===== src/rtl/tetris_pkg.sv =====
// Shared tetromino types and constants for picker, spawn and draw logic.
package tetris_pkg;

  typedef enum logic [2:0] {
    PIECE_I = 3'd0,
    PIECE_O = 3'd1,
    PIECE_T = 3'd2,
    PIECE_S = 3'd3,
    PIECE_Z = 3'd4,
    PIECE_J = 3'd5,
    PIECE_L = 3'd6
  } piece_t;

  localparam logic [2:0] PIECE_NONE = 3'd7;
  localparam int         NUM_PIECES = 7;

  // Folds two slices of the random word so low-bit LFSR correlation is diluted.
  function automatic logic [2:0] cand_of(input logic [15:0] rnd);
    return rnd[2:0] ^ rnd[13:11];
  endfunction

endpackage


===== src/rtl/piece_fifo.sv =====
// Circular buffer of piece codes with head and second-entry read ports.
module piece_fifo #(
  parameter int DEPTH = 4,
  parameter int W     = 3
) (
  input  logic         clk,
  input  logic         rst,
  input  logic         push,
  input  logic         pop,
  input  logic [W-1:0] wdata,
  output logic [W-1:0] head,
  output logic [W-1:0] second,
  output logic [3:0]   count
);

  localparam int            PW      = (DEPTH > 1) ? $clog2(DEPTH) : 1;
  localparam logic [PW-1:0] LAST    = PW'(DEPTH - 1);
  localparam logic [3:0]    DEPTH_C = 4'(DEPTH);

  logic [W-1:0]  mem_q [DEPTH];
  logic [PW-1:0] head_q, head_d, tail_q, tail_d;
  logic [3:0]    count_q, count_d;
  logic          do_push_s, do_pop_s;

  function automatic logic [PW-1:0] wrap_inc(input logic [PW-1:0] p);
    if (p == LAST) begin
      return '0;
    end else begin
      return p + PW'(1);
    end
  endfunction

  // Pointer and occupancy next-state.
  always_comb begin
    do_push_s = push && (count_q != DEPTH_C);
    do_pop_s  = pop && (count_q != 4'd0);
    head_d    = do_pop_s  ? wrap_inc(head_q) : head_q;
    tail_d    = do_push_s ? wrap_inc(tail_q) : tail_q;
    case ({do_push_s, do_pop_s})
      2'b10:   count_d = count_q + 4'd1;
      2'b01:   count_d = count_q - 4'd1;
      default: count_d = count_q;
    endcase
  end

  // Pointer and occupancy registers.
  always_ff @(posedge clk) begin
    if (rst) begin
      head_q  <= '0;
      tail_q  <= '0;
      count_q <= 4'd0;
    end else begin
      head_q  <= head_d;
      tail_q  <= tail_d;
      count_q <= count_d;
    end
  end

  // Storage carries no reset; stale entries are masked by count downstream.
  always_ff @(posedge clk) begin
    if (do_push_s) begin
      mem_q[tail_q] <= wdata;
    end
  end

  assign head   = mem_q[head_q];
  assign second = mem_q[wrap_inc(head_q)];
  assign count  = count_q;

endmodule


===== src/rtl/piece_picker.sv =====
// Turns LFSR words into tetromino types and buffers them for the game FSM.
// Define PIECE_BAG7_EN for 7-bag mode (no repeats within each aligned group of 7).
module piece_picker
  import tetris_pkg::*;
#(
  parameter int QUEUE_DEPTH = 4
) (
  input  logic        clk,
  input  logic        rst,
  input  logic [15:0] rand_num,
  input  logic        req,
  output logic        piece_valid,
  output logic [2:0]  piece,
  output logic [2:0]  preview,
  output logic [3:0]  count,
  output logic [7:0]  reject_cnt
);

  logic [2:0] cand_s, head_s, second_s;
  logic [3:0] count_s;
  logic       full_s, blocked_s, reject_s, push_s, pop_s;
  logic [7:0] rej_q, rej_d;

`ifdef PIECE_BAG7_EN
  localparam logic [NUM_PIECES-1:0] ALL_USED = '1;
  logic [NUM_PIECES-1:0] used_q, used_d, used_set_s;
  logic [7:0]            used_ext_s;
`endif

  // Candidate filtering and push/pop decisions.
  always_comb begin
    cand_s = cand_of(rand_num);
    full_s = (count_s == 4'(QUEUE_DEPTH));
`ifdef PIECE_BAG7_EN
    // Bit 7 stands in for PIECE_NONE so one lookup covers both reject reasons.
    used_ext_s = {1'b1, used_q};
    blocked_s  = used_ext_s[cand_s];
`else
    blocked_s  = (cand_s == PIECE_NONE);
`endif
    reject_s = !full_s && blocked_s;
    push_s   = !full_s && !blocked_s;
    pop_s    = req && (count_s != 4'd0);
    if (reject_s && (rej_q != 8'hFF)) begin
      rej_d = rej_q + 8'd1;
    end else begin
      rej_d = rej_q;
    end
`ifdef PIECE_BAG7_EN
    used_set_s = used_q | (NUM_PIECES'(1) << cand_s);
    if (push_s) begin
      used_d = (used_set_s == ALL_USED) ? '0 : used_set_s;
    end else begin
      used_d = used_q;
    end
`endif
  end

  // Reject counter and bag mask.
  always_ff @(posedge clk) begin
    if (rst) begin
      rej_q  <= 8'd0;
`ifdef PIECE_BAG7_EN
      used_q <= '0;
`endif
    end else begin
      rej_q  <= rej_d;
`ifdef PIECE_BAG7_EN
      used_q <= used_d;
`endif
    end
  end

  piece_fifo #(
    .DEPTH (QUEUE_DEPTH),
    .W     (3)
  ) u_fifo (
    .clk    (clk),
    .rst    (rst),
    .push   (push_s),
    .pop    (pop_s),
    .wdata  (cand_s),
    .head   (head_s),
    .second (second_s),
    .count  (count_s)
  );

  // Output decode from registered queue state.
  always_comb begin
    piece_valid = (count_s != 4'd0);
    if (count_s != 4'd0) begin
      piece = head_s;
    end else begin
      piece = 3'd0;
    end
    if (count_s >= 4'd2) begin
      preview = second_s;
    end else begin
      preview = PIECE_NONE;
    end
  end

  assign count      = count_s;
  assign reject_cnt = rej_q;

endmodule


===== config.mk =====
export PLATFORM = ihp-sg13g2
export DESIGN_NAME = piece_picker
export DESIGN_NICKNAME = d
export VERILOG_FILES = /design/src/rtl/tetris_pkg.sv /design/src/rtl/piece_fifo.sv /design/src/rtl/piece_picker.sv
export SDC_FILE = /design/constraint.sdc
export NUM_CORES = 1
export LEC_CHECK = 0
export ABC_AREA = 1
export BUFFER_PORTS_ARGS = -buffer_cell sg13g2_buf_2
export CAP_MARGIN = 20
export CORE_MARGIN = 25
export CORE_UTILIZATION = 55
export CTS_CLUSTER_DIAMETER = 80
export DETAILED_ROUTE_END_ITERATION = 10
export HOLD_SLACK_MARGIN = 0.02
export PLACE_DENSITY = 0.86
export SYNTH_ARGS = -nofsm -noshare
export SYNTH_HDL_FRONTEND = slang
export SYNTH_SLANG_ARGS = --single-unit

===== constraint.sdc =====
create_clock -name clk -period 1.3 [get_ports clk]
set_input_delay 0.26 -clock clk [delete_from_list [all_inputs] [get_ports clk]]
set_output_delay 0.26 -clock clk [all_outputs]
set_load 0.005 [all_outputs]

Word level (Yosys, flattened, before mapping)
Memories as Yosys holds them, arrays and structs flattened. A register that Yosys moved wholly into a read port is not among the register bits.
Index checks and enable logic that the tools add are counted.

storage, ports and cells
  register bits = 16
  memory bits (writable) = 12
  bits of input ports = 19
  output and inout port bits = 19
  memories = 1

memory list
  memory        depth  bits a word  read ports  clocked after memory_dff  wr ports  RTL line          source
  u_fifo.mem_q  4      3            2           1                         1         piece_fifo.sv:20  logic [W-1:0] mem_q [DEPTH];

operators by class
  add/subtract/negate cells = 5
  $lt $le $gt $ge = 1
  eq/ne operators = 8
  multiplexer cells = 9
  bitwise operators = 1
  reduce and logical (&&, ||, !) cells = 10

operator list
  cell                 number
  $add 8x1->8 const B  1
  $mux 2               4
  $ne 8x8->1 const B   1
  $pmux 4 s2           1
  $eq 2x2->1 const B   3
  $logic_and 1x1->1    6
  $mux 3               2
  $add 2x1->2 const B  2
  $add 4x1->4 const B  1
  $eq 4x3->1 const B   1
  $ge 4x2->1 const B   1
  $ne 4x3->1 const B   1
  $reduce_bool 4->1    1
  $sub 4x1->4 const B  1
  $eq 3x3->1 const B   1
  $xor 3x3->3          1
  $eq 2x1->1 const B   1
  $logic_not 1->1      2
  $mux 1               2
  $reduce_bool 2->1    1

Logic depth before layout (Yosys ltp)
Gate-level depths: netlist of run 1.

  depth after elaboration = 7
  depth in mapped cells = 12

Modules after synthesis
Synthesis of run 1 repeated with hierarchy kept, for this count alone.

second synthesis, totals
  cells, all modules = 224
  area, all modules = 3,120.5 um^2

by module, submodules not included
  module        times used  cells an instance  area an instance (um^2)
  piece_fifo    1           142                2,073.6
  piece_picker  1           82                 1,046.9

Worst setup path after synthesis of run 1
OpenSTA, ideal clock, no wires.

  path kind = input to register
  start = in rand_num[13]
  end = reg rej_q[4], in the netlist reject_cnt[4]
  setup time = 125 ps
  arrival time = 1,126 ps
  path slack = 49 ps
  stages = 10
  path buffers = 0
  path through = xor2_1 nand3_1 nor2b_2 inv_2 a21oi_2 inv_2 nor3_2 nand2_2 nor2_1 nor3_2

between the ends
  cells in the longest elaborated chain, start to end = 4

RTL lines
  element                 RTL line            source
  start: declaration      piece_picker.sv:10  input logic [15:0] rand_num,
  $xor 3x3->3             tetris_pkg.sv:19    return rnd[2:0] ^ rnd[13:11];
  $eq 3x3->1              piece_picker.sv:39  blocked_s = (cand_s == PIECE_NONE);
  $logic_and 1x1->1       piece_picker.sv:41  reject_s = !full_s && blocked_s;
  $logic_and 1x1->1       piece_picker.sv:44  if (reject_s && (rej_q != 8'hFF)) begin
  end signal: assignment  piece_picker.sv:67  rej_q <= rej_d;
  end: declaration        piece_picker.sv:22  logic [7:0] rej_q, rej_d;

Every way passes these cells.
A chain may end at the register's enable or synchronous reset.

Worst setup path in the final report of run 1
  start = reg u_fifo.count_q[3], in the netlist u_fifo.count[3]
  end = out piece[0]

between the ends
  cells in the longest elaborated chain, start to end = 2

RTL lines
  element                   RTL line            source
  start: declaration        piece_fifo.sv:22    logic [3:0] count_q, count_d;
  start signal: assignment  piece_fifo.sv:55    count_q <= count_d;
  $reduce_bool 4->1         piece_picker.sv:91  if (count_s != 4'd0) begin
  $mux 3                    piece_picker.sv:91
  end: declaration          piece_picker.sv:13  output logic [2:0] piece,

Every way passes these cells.

==> results of run 1 <==
-- worst max-delay path, cell delays in order, from the launching register on --
cell and delay [ns]:
dfrbpq_2 0.19, inv_1 0.05, nand3_1 0.13, nor2_2 0.12
buf_8 0.10, a21oi_1 0.04, buf_2 0.09
-- repair_timing --
| item | in CTS | in global routing |
|---|---|---|
| hold buffers | 0 | 0 |
| pin swaps | 0 | 3 |
| endpoints found under the setup margin | 2 | 15 |
| gates resized for setup | 1 | 12 |
| setup buffers | 0 | 6 |
-- kinds of logic (layout without fill, tap and decap cells) --
group,Yosys count,in the layout
multiplexers,2,2
AO/OA/AOI/OAI,48,48
XOR/XNOR,6,6
other,1,30
flip-flops,30,30
AND/OR/NAND/NOR,81,81
buffers and inverters,33,105
-- placed cells by master (no fill, tap or decap), types with 10 or more instances in the layout --
cell type,count
buf_4,10
a21oi_1,24
o21ai_1,21
nor2_1,17
tiehi,30
buf_1,31
buf_2,30
dfrbpq_1,26
inv_1,29
nand2_1,25
-- registers in the layout, indices dropped and copies added (netlist names), named ones only --
signal,count
u_fifo.head_q,2
u_fifo.mem_q,12
u_fifo.count,4
reject_cnt,8
u_fifo.tail_q,2
-- final timing paths --
kind,from,to
hold / removal,rst,u_fifo.count[1]
setup reg to reg,reject_cnt[3],reject_cnt[0]
setup / recovery,u_fifo.count[3],piece[0]
hold reg to reg,u_fifo.count[1],u_fifo.count[1]
-- layer usage --
metal,GRT usage,vias to the layer above
Metal4,0,0
Metal2,0.145,638
Metal3,0.0714,33
Metal1,-,851
Metal5,0,-
-- per-stage QoR --
step / area, µm² / instances / TNS [ns] / util / hold slack (ns)
global route: 3850 / 302 / -0.0314 / 0.780 / 0.185
finish: 3850 / 302 / 0 / 0.780 / 0.196
floorplan: 3150 / 230 / 0 / - / 0.286
CTS: 3750 / 296 / 0 / 0.761 / 0.193
global placement: 3610 / 285 / -0.00546 / 0.732 / 0.298
detailed placement: 3610 / 285 / -0.113 / 0.732 / 0.311
-- final cells by class --
type | instances | area share
Sequential cell | 30 | 0.384
Multi-Input combinational cell | 137 | 0.338
Timing Repair Buffer | 63 | 0.139
Tie cell | 30 | 0.0566
Inverter | 31 | 0.0457
Clock buffer | 9 | 0.0339
Clock inverter | 2 | 0.00283
-- power by group --
group          switching, mW  internal (mW)  total [mW]
logic                  0.673          0.584        1.26
clock network          0.220          0.257       0.477
registers              0.150           1.67        1.82
==> metrics.txt, run 1 <==
clock root buffer buf_4; I/O pins 38; DR WL/cell 18.8 µm; flop2flop setup slack 0.13 ns; worst-margin pin slew 0.185 ns; Synth cell types 25; TritonCTS Buffers 9; vias in the first global route 1546; Metal3 wire len 2030 µm; Clock Pin Slew Worst Setup and Hold Paths 0.04 ns; Synth area leader dfrbpq_1; via/cell ratio 5.04; final hold vios 0; Cell Pwr Density 923 nW/µm²; max-fanout violation count 0; detailed-route DRC error count 0; Layout Skew 0.00324 ns; multiplexer share of the synthesized area 0.0123; Routed WL 5670 µm; clock tree buffer depth 2; post-route worst setup slack 0.111 ns; largest family of logic cells by synthesized area simple AND/OR/NAND/NOR gates; routability cong. 0.448; Metal4 WL 220 µm; Die Width 123 µm; Commonest cells post-synth dfrbpq_1, inv_1, nand2_1, a21oi_1, o21ai_1; fmax 841 MHz; PortBufs 27; Setup violations, final 0; drt first-iter violations 71; top-count cell post-synth dfrbpq_1; share of layout cells above drive strength 1 0.228; DRT Pass-1 Iters 4; die height 123 µm; Synth Register Bits 30; first-pass GRT wire length 8990 µm; crit start category flop; Final Cycle Share 0.914; DR vias 1522; Synth Area per Inst 14.6 µm²; Die ar. 15200 µm²; Critical Path End Type primary output; crit-path max FO 4; Design Power 3.55 mW; sequential share of the synthesized area 0.500; worst rel slew slack 0.926; Period minus WS final 1.19 ns; Initial Util 0.596; CTS tree done; routed length on Metal2 3420 µm; GRT Residual Overflow 0; largest net degree at the start of global routing 9; NumNets Final 321; RSZ-0062 raised after global routing true; Synth Flop Type dfrbpq_1; H-Tree Depth 3; Worst Path Required 1.04 ns; Tap Cells 0; Antenna Violating Nets Remaining 0; Detailed Place HPWL 4410 µm; worst slack, placed -0.0576 ns; R2R cell count 10; fillers 241; synth top area cells dfrbpq_1, a21oi_1, nand2_1; total of max-cap violations 0; WP data arrival 0.93 ns; CP Class reg -> out; status completed; compound-cell area share of the yosys netlist 0.152; Antenna diodes 0; Max Slew Vio Count 0; Total GRT Usage 0.0519; Clk Latency, worst-skew pair 0.21 ns; worst hold path class in -> reg; area share of and/or/nand/nor cells after synthesis 0.238; cell count after synthesis 201; FF+latch area 1480 µm²; Worst IR Drop VDD 7.04 mV; area of the multi-input gates 1300 µm²; initial antenna violation count 0; num rows 18; yosys warns 1; hold depth 2; Netlist Area Pre-Place 2940 µm²; P&R area growth vs syn 30.9%; post-synthesis xor/xnor area fraction 0.0296; top sig layer Metal4; Leak 84.9 nW; Synth top area share 0.500; CTS Sinks 30; core area 4930 µm²
(Power assumes the default switching activity.)
==> inputs of run 2 (changes only) <==
- SETUP_SLACK_MARGIN: default -> 0.2
- SKIP_CTS_REPAIR_TIMING: default -> 1
==> run 2 against run 1 <==
Effect of this change: global-route usage is 0.16 points lower; total power up 10%; register-to-register slack lost 0.04 ns; clock power increased by 1%; via count is 13% higher; core utilization up 8.5 points; combinational power increased by 26%; maximum frequency decreased by 4.7%; critical path type is now in -> reg; largest power group unchanged.
==> metrics.txt, run 2 (same netlist as run 1, synthesis figures left out) <==
clock root buffer buf_4 (unchanged); NumNets Final 338 (was 321); CP bufs+invs 4 (was 3); CTS Sinks 30 (unchanged); worst-margin pin slew 0.209 ns (was 0.185 ns); status completed (unchanged); clock tree buffer depth 2 (unchanged); Total GRT Usage 0.0503 (was 0.0519); hold_ws 0.216 ns (was 0.196 ns); I/O pins 38 (unchanged); crit-path cells buf_16 > xor2_1 > nand3_1 > nand2_2 > buf_2 > buf_8 > nor2_2 > inv_2 > nor2_2 > mux2_1 (was inv_1 > nand3_1 > nor2_2 > buf_8 > a21oi_1 > buf_2); area of the multi-input gates 1430 µm² (was 1300 µm²); leading cell types in the layout, fill and taps excluded buf_1, buf_2, tiehi (was buf_1, tiehi, buf_2); die height 123 µm (unchanged); CTS tree done (unchanged); r2r endpoint u_fifo.mem_q[3][2] (was reject_cnt[0]); FF+latch area 1490 µm² (was 1480 µm²); Die ar. 15200 µm² (unchanged); crit start category primary input (was flop); CP Class in -> reg (was reg -> out); Worst Path Required 1.40 ns (was 1.04 ns); end of the worst hold path u_fifo.tail_q[0] (was u_fifo.count[1]); most common cell after layout, fill and taps aside buf_1 (unchanged); Max Slew Vio Count 0 (unchanged); hold depth 2 (unchanged); crit-path max cell delay 0.19 ns (about the same); origin of the worst setup path rand_num[11] (was u_fifo.count[3]); Hold Startpoint rst (unchanged); vias in the first global route 1493 (was 1546); WP data arrival 1.35 ns (was 0.93 ns); Antenna Violating Nets Remaining 0 (unchanged); num rows 18 (unchanged); Period minus WS final 1.25 ns (was 1.19 ns); Routed WL 6650 µm (was 5670 µm); H-Tree Depth 3 (unchanged); Cell Pwr Density 917 nW/µm² (was 923 nW/µm²); Detailed Place HPWL 4370 µm (was 4410 µm); flop2flop setup slack 0.09 ns (was 0.13 ns); largest net degree at the start of global routing 9 (unchanged); fillers 152 (was 241); Worst IR Drop VDD 6.74 mV (was 7.04 mV); share of layout cells above drive strength 1 0.367 (was 0.228); worst hold path class in -> reg (unchanged); DR WL/cell 20.9 µm (was 18.8 µm); largest reg by FF count u_fifo.mem_q (unchanged); core area 4930 µm² (unchanged); initial antenna violation count 0 (unchanged); r2r startpoint u_fifo.count[3] (was reject_cnt[3]); detailed-route DRC error count 0 (unchanged); max-fanout violation count 0 (unchanged); slowest stage cell, crit path mux2_1 (was dfrbpq_2); fin cells 319 (was 302); placed cells 281 (was 285); Largest register FFs 12 (unchanged); PortBufs 27 (unchanged); first-pass GRT wire length 8640 µm (was 8990 µm); Clock Pin Slew Worst Setup and Hold Paths 0.04 ns (about the same); worst rel slew slack 0.917 (was 0.926); R2R cell count 9 (was 10); via/cell ratio 5.38 (was 5.04); RSZ-0062 raised after global routing true (unchanged); total of max-cap violations 0 (unchanged); DR vias 1715 (was 1522); Critical Path End Type flop (was primary output); Crit path max-delay family simple AND/OR/NAND/NOR gates (unchanged); P&R area growth vs syn 45.1% (was 30.9%); Die Width 123 µm (unchanged); Layout Skew 0.00586 ns (was 0.00324 ns); Clk Latency, worst-skew pair 0.22 ns (was 0.21 ns); Antenna diodes 0 (unchanged); crit-path most repeated cell nor2_2; GRT Residual Overflow 0 (unchanged); Setup violations, final 0 (unchanged); Initial Util 0.596 (unchanged); final hold vios 0 (unchanged); Final Cycle Share 0.960 (was 0.914); Tap Cells 0 (unchanged); drt first-iter violations 107 (was 71); routability cong. 0.478 (was 0.448); fmax 801 MHz (was 841 MHz); TritonCTS Buffers 9 (unchanged); Leak 79.0 nW (was 84.9 nW); crit-path max FO 6 (was 4); DRT Pass-1 Iters 4 (unchanged)
## run 2: worst max path at each step
stage	end	slack [ns]	cells after the start
floorplan	reject_cnt[4]	0.06	10
global placement	reject_cnt[4]	-0.02	12
detailed placement	reject_cnt[4]	-0.05	11
CTS	reject_cnt[0]	-0.007	10
global route	u_fifo.tail_q[1]	-0.02	11
finish	u_fifo.mem_q[3][2]	0.05	10
## run 2: where the power goes
group          total (mW)  internal, mW  switching (mW)
Sequential           1.84          1.67           0.167
Combinational        1.59         0.760           0.829
Clock               0.482         0.257           0.224
## run 2: area by class of cell
type / instances / area share
multi-input combinational: 137 / 0.336
timing repair buffer: 80 / 0.187
tie: 30 / 0.0510
sequential: 30 / 0.348
clock inverter: 2 / 0.00255
inverter: 31 / 0.0447
clock buffer: 9 / 0.0306
## run 2: through the flow
step	power, mW	worst slack [ns]	area (µm²)	util	TNS, ns
floorplan	2.50	0.0573	3170	-	0
global placement	2.95	-0.0244	3590	0.729	-0.0556
detailed placement	2.99	-0.0549	3590	0.729	-0.238
CTS	3.48	-0.00710	3740	0.758	-0.00710
global route	4.14	-0.0154	4270	0.865	-0.0540
finish	3.91	0.0521	4270	0.865	0
## run 2: worst register-to-register path: stages, from the launching register on
cell      delay, ns
dfrbpq_2       0.21
inv_2          0.04
nand4_1        0.07
nand2_2        0.10
buf_2          0.11
buf_8          0.08
nor2_2         0.08
inv_2          0.06
nor2_2         0.14
mux2_1         0.19
## run 2: layer usage
layer	part of all wire	vias to the layer above	global-route usage	wire, µm
Metal5	0	-	0	0
Metal4	0.040	0	0	266
Metal3	0.38	59	0.0751	2500
Metal2	0.58	771	0.132	3880
Metal1	-	885	-	-
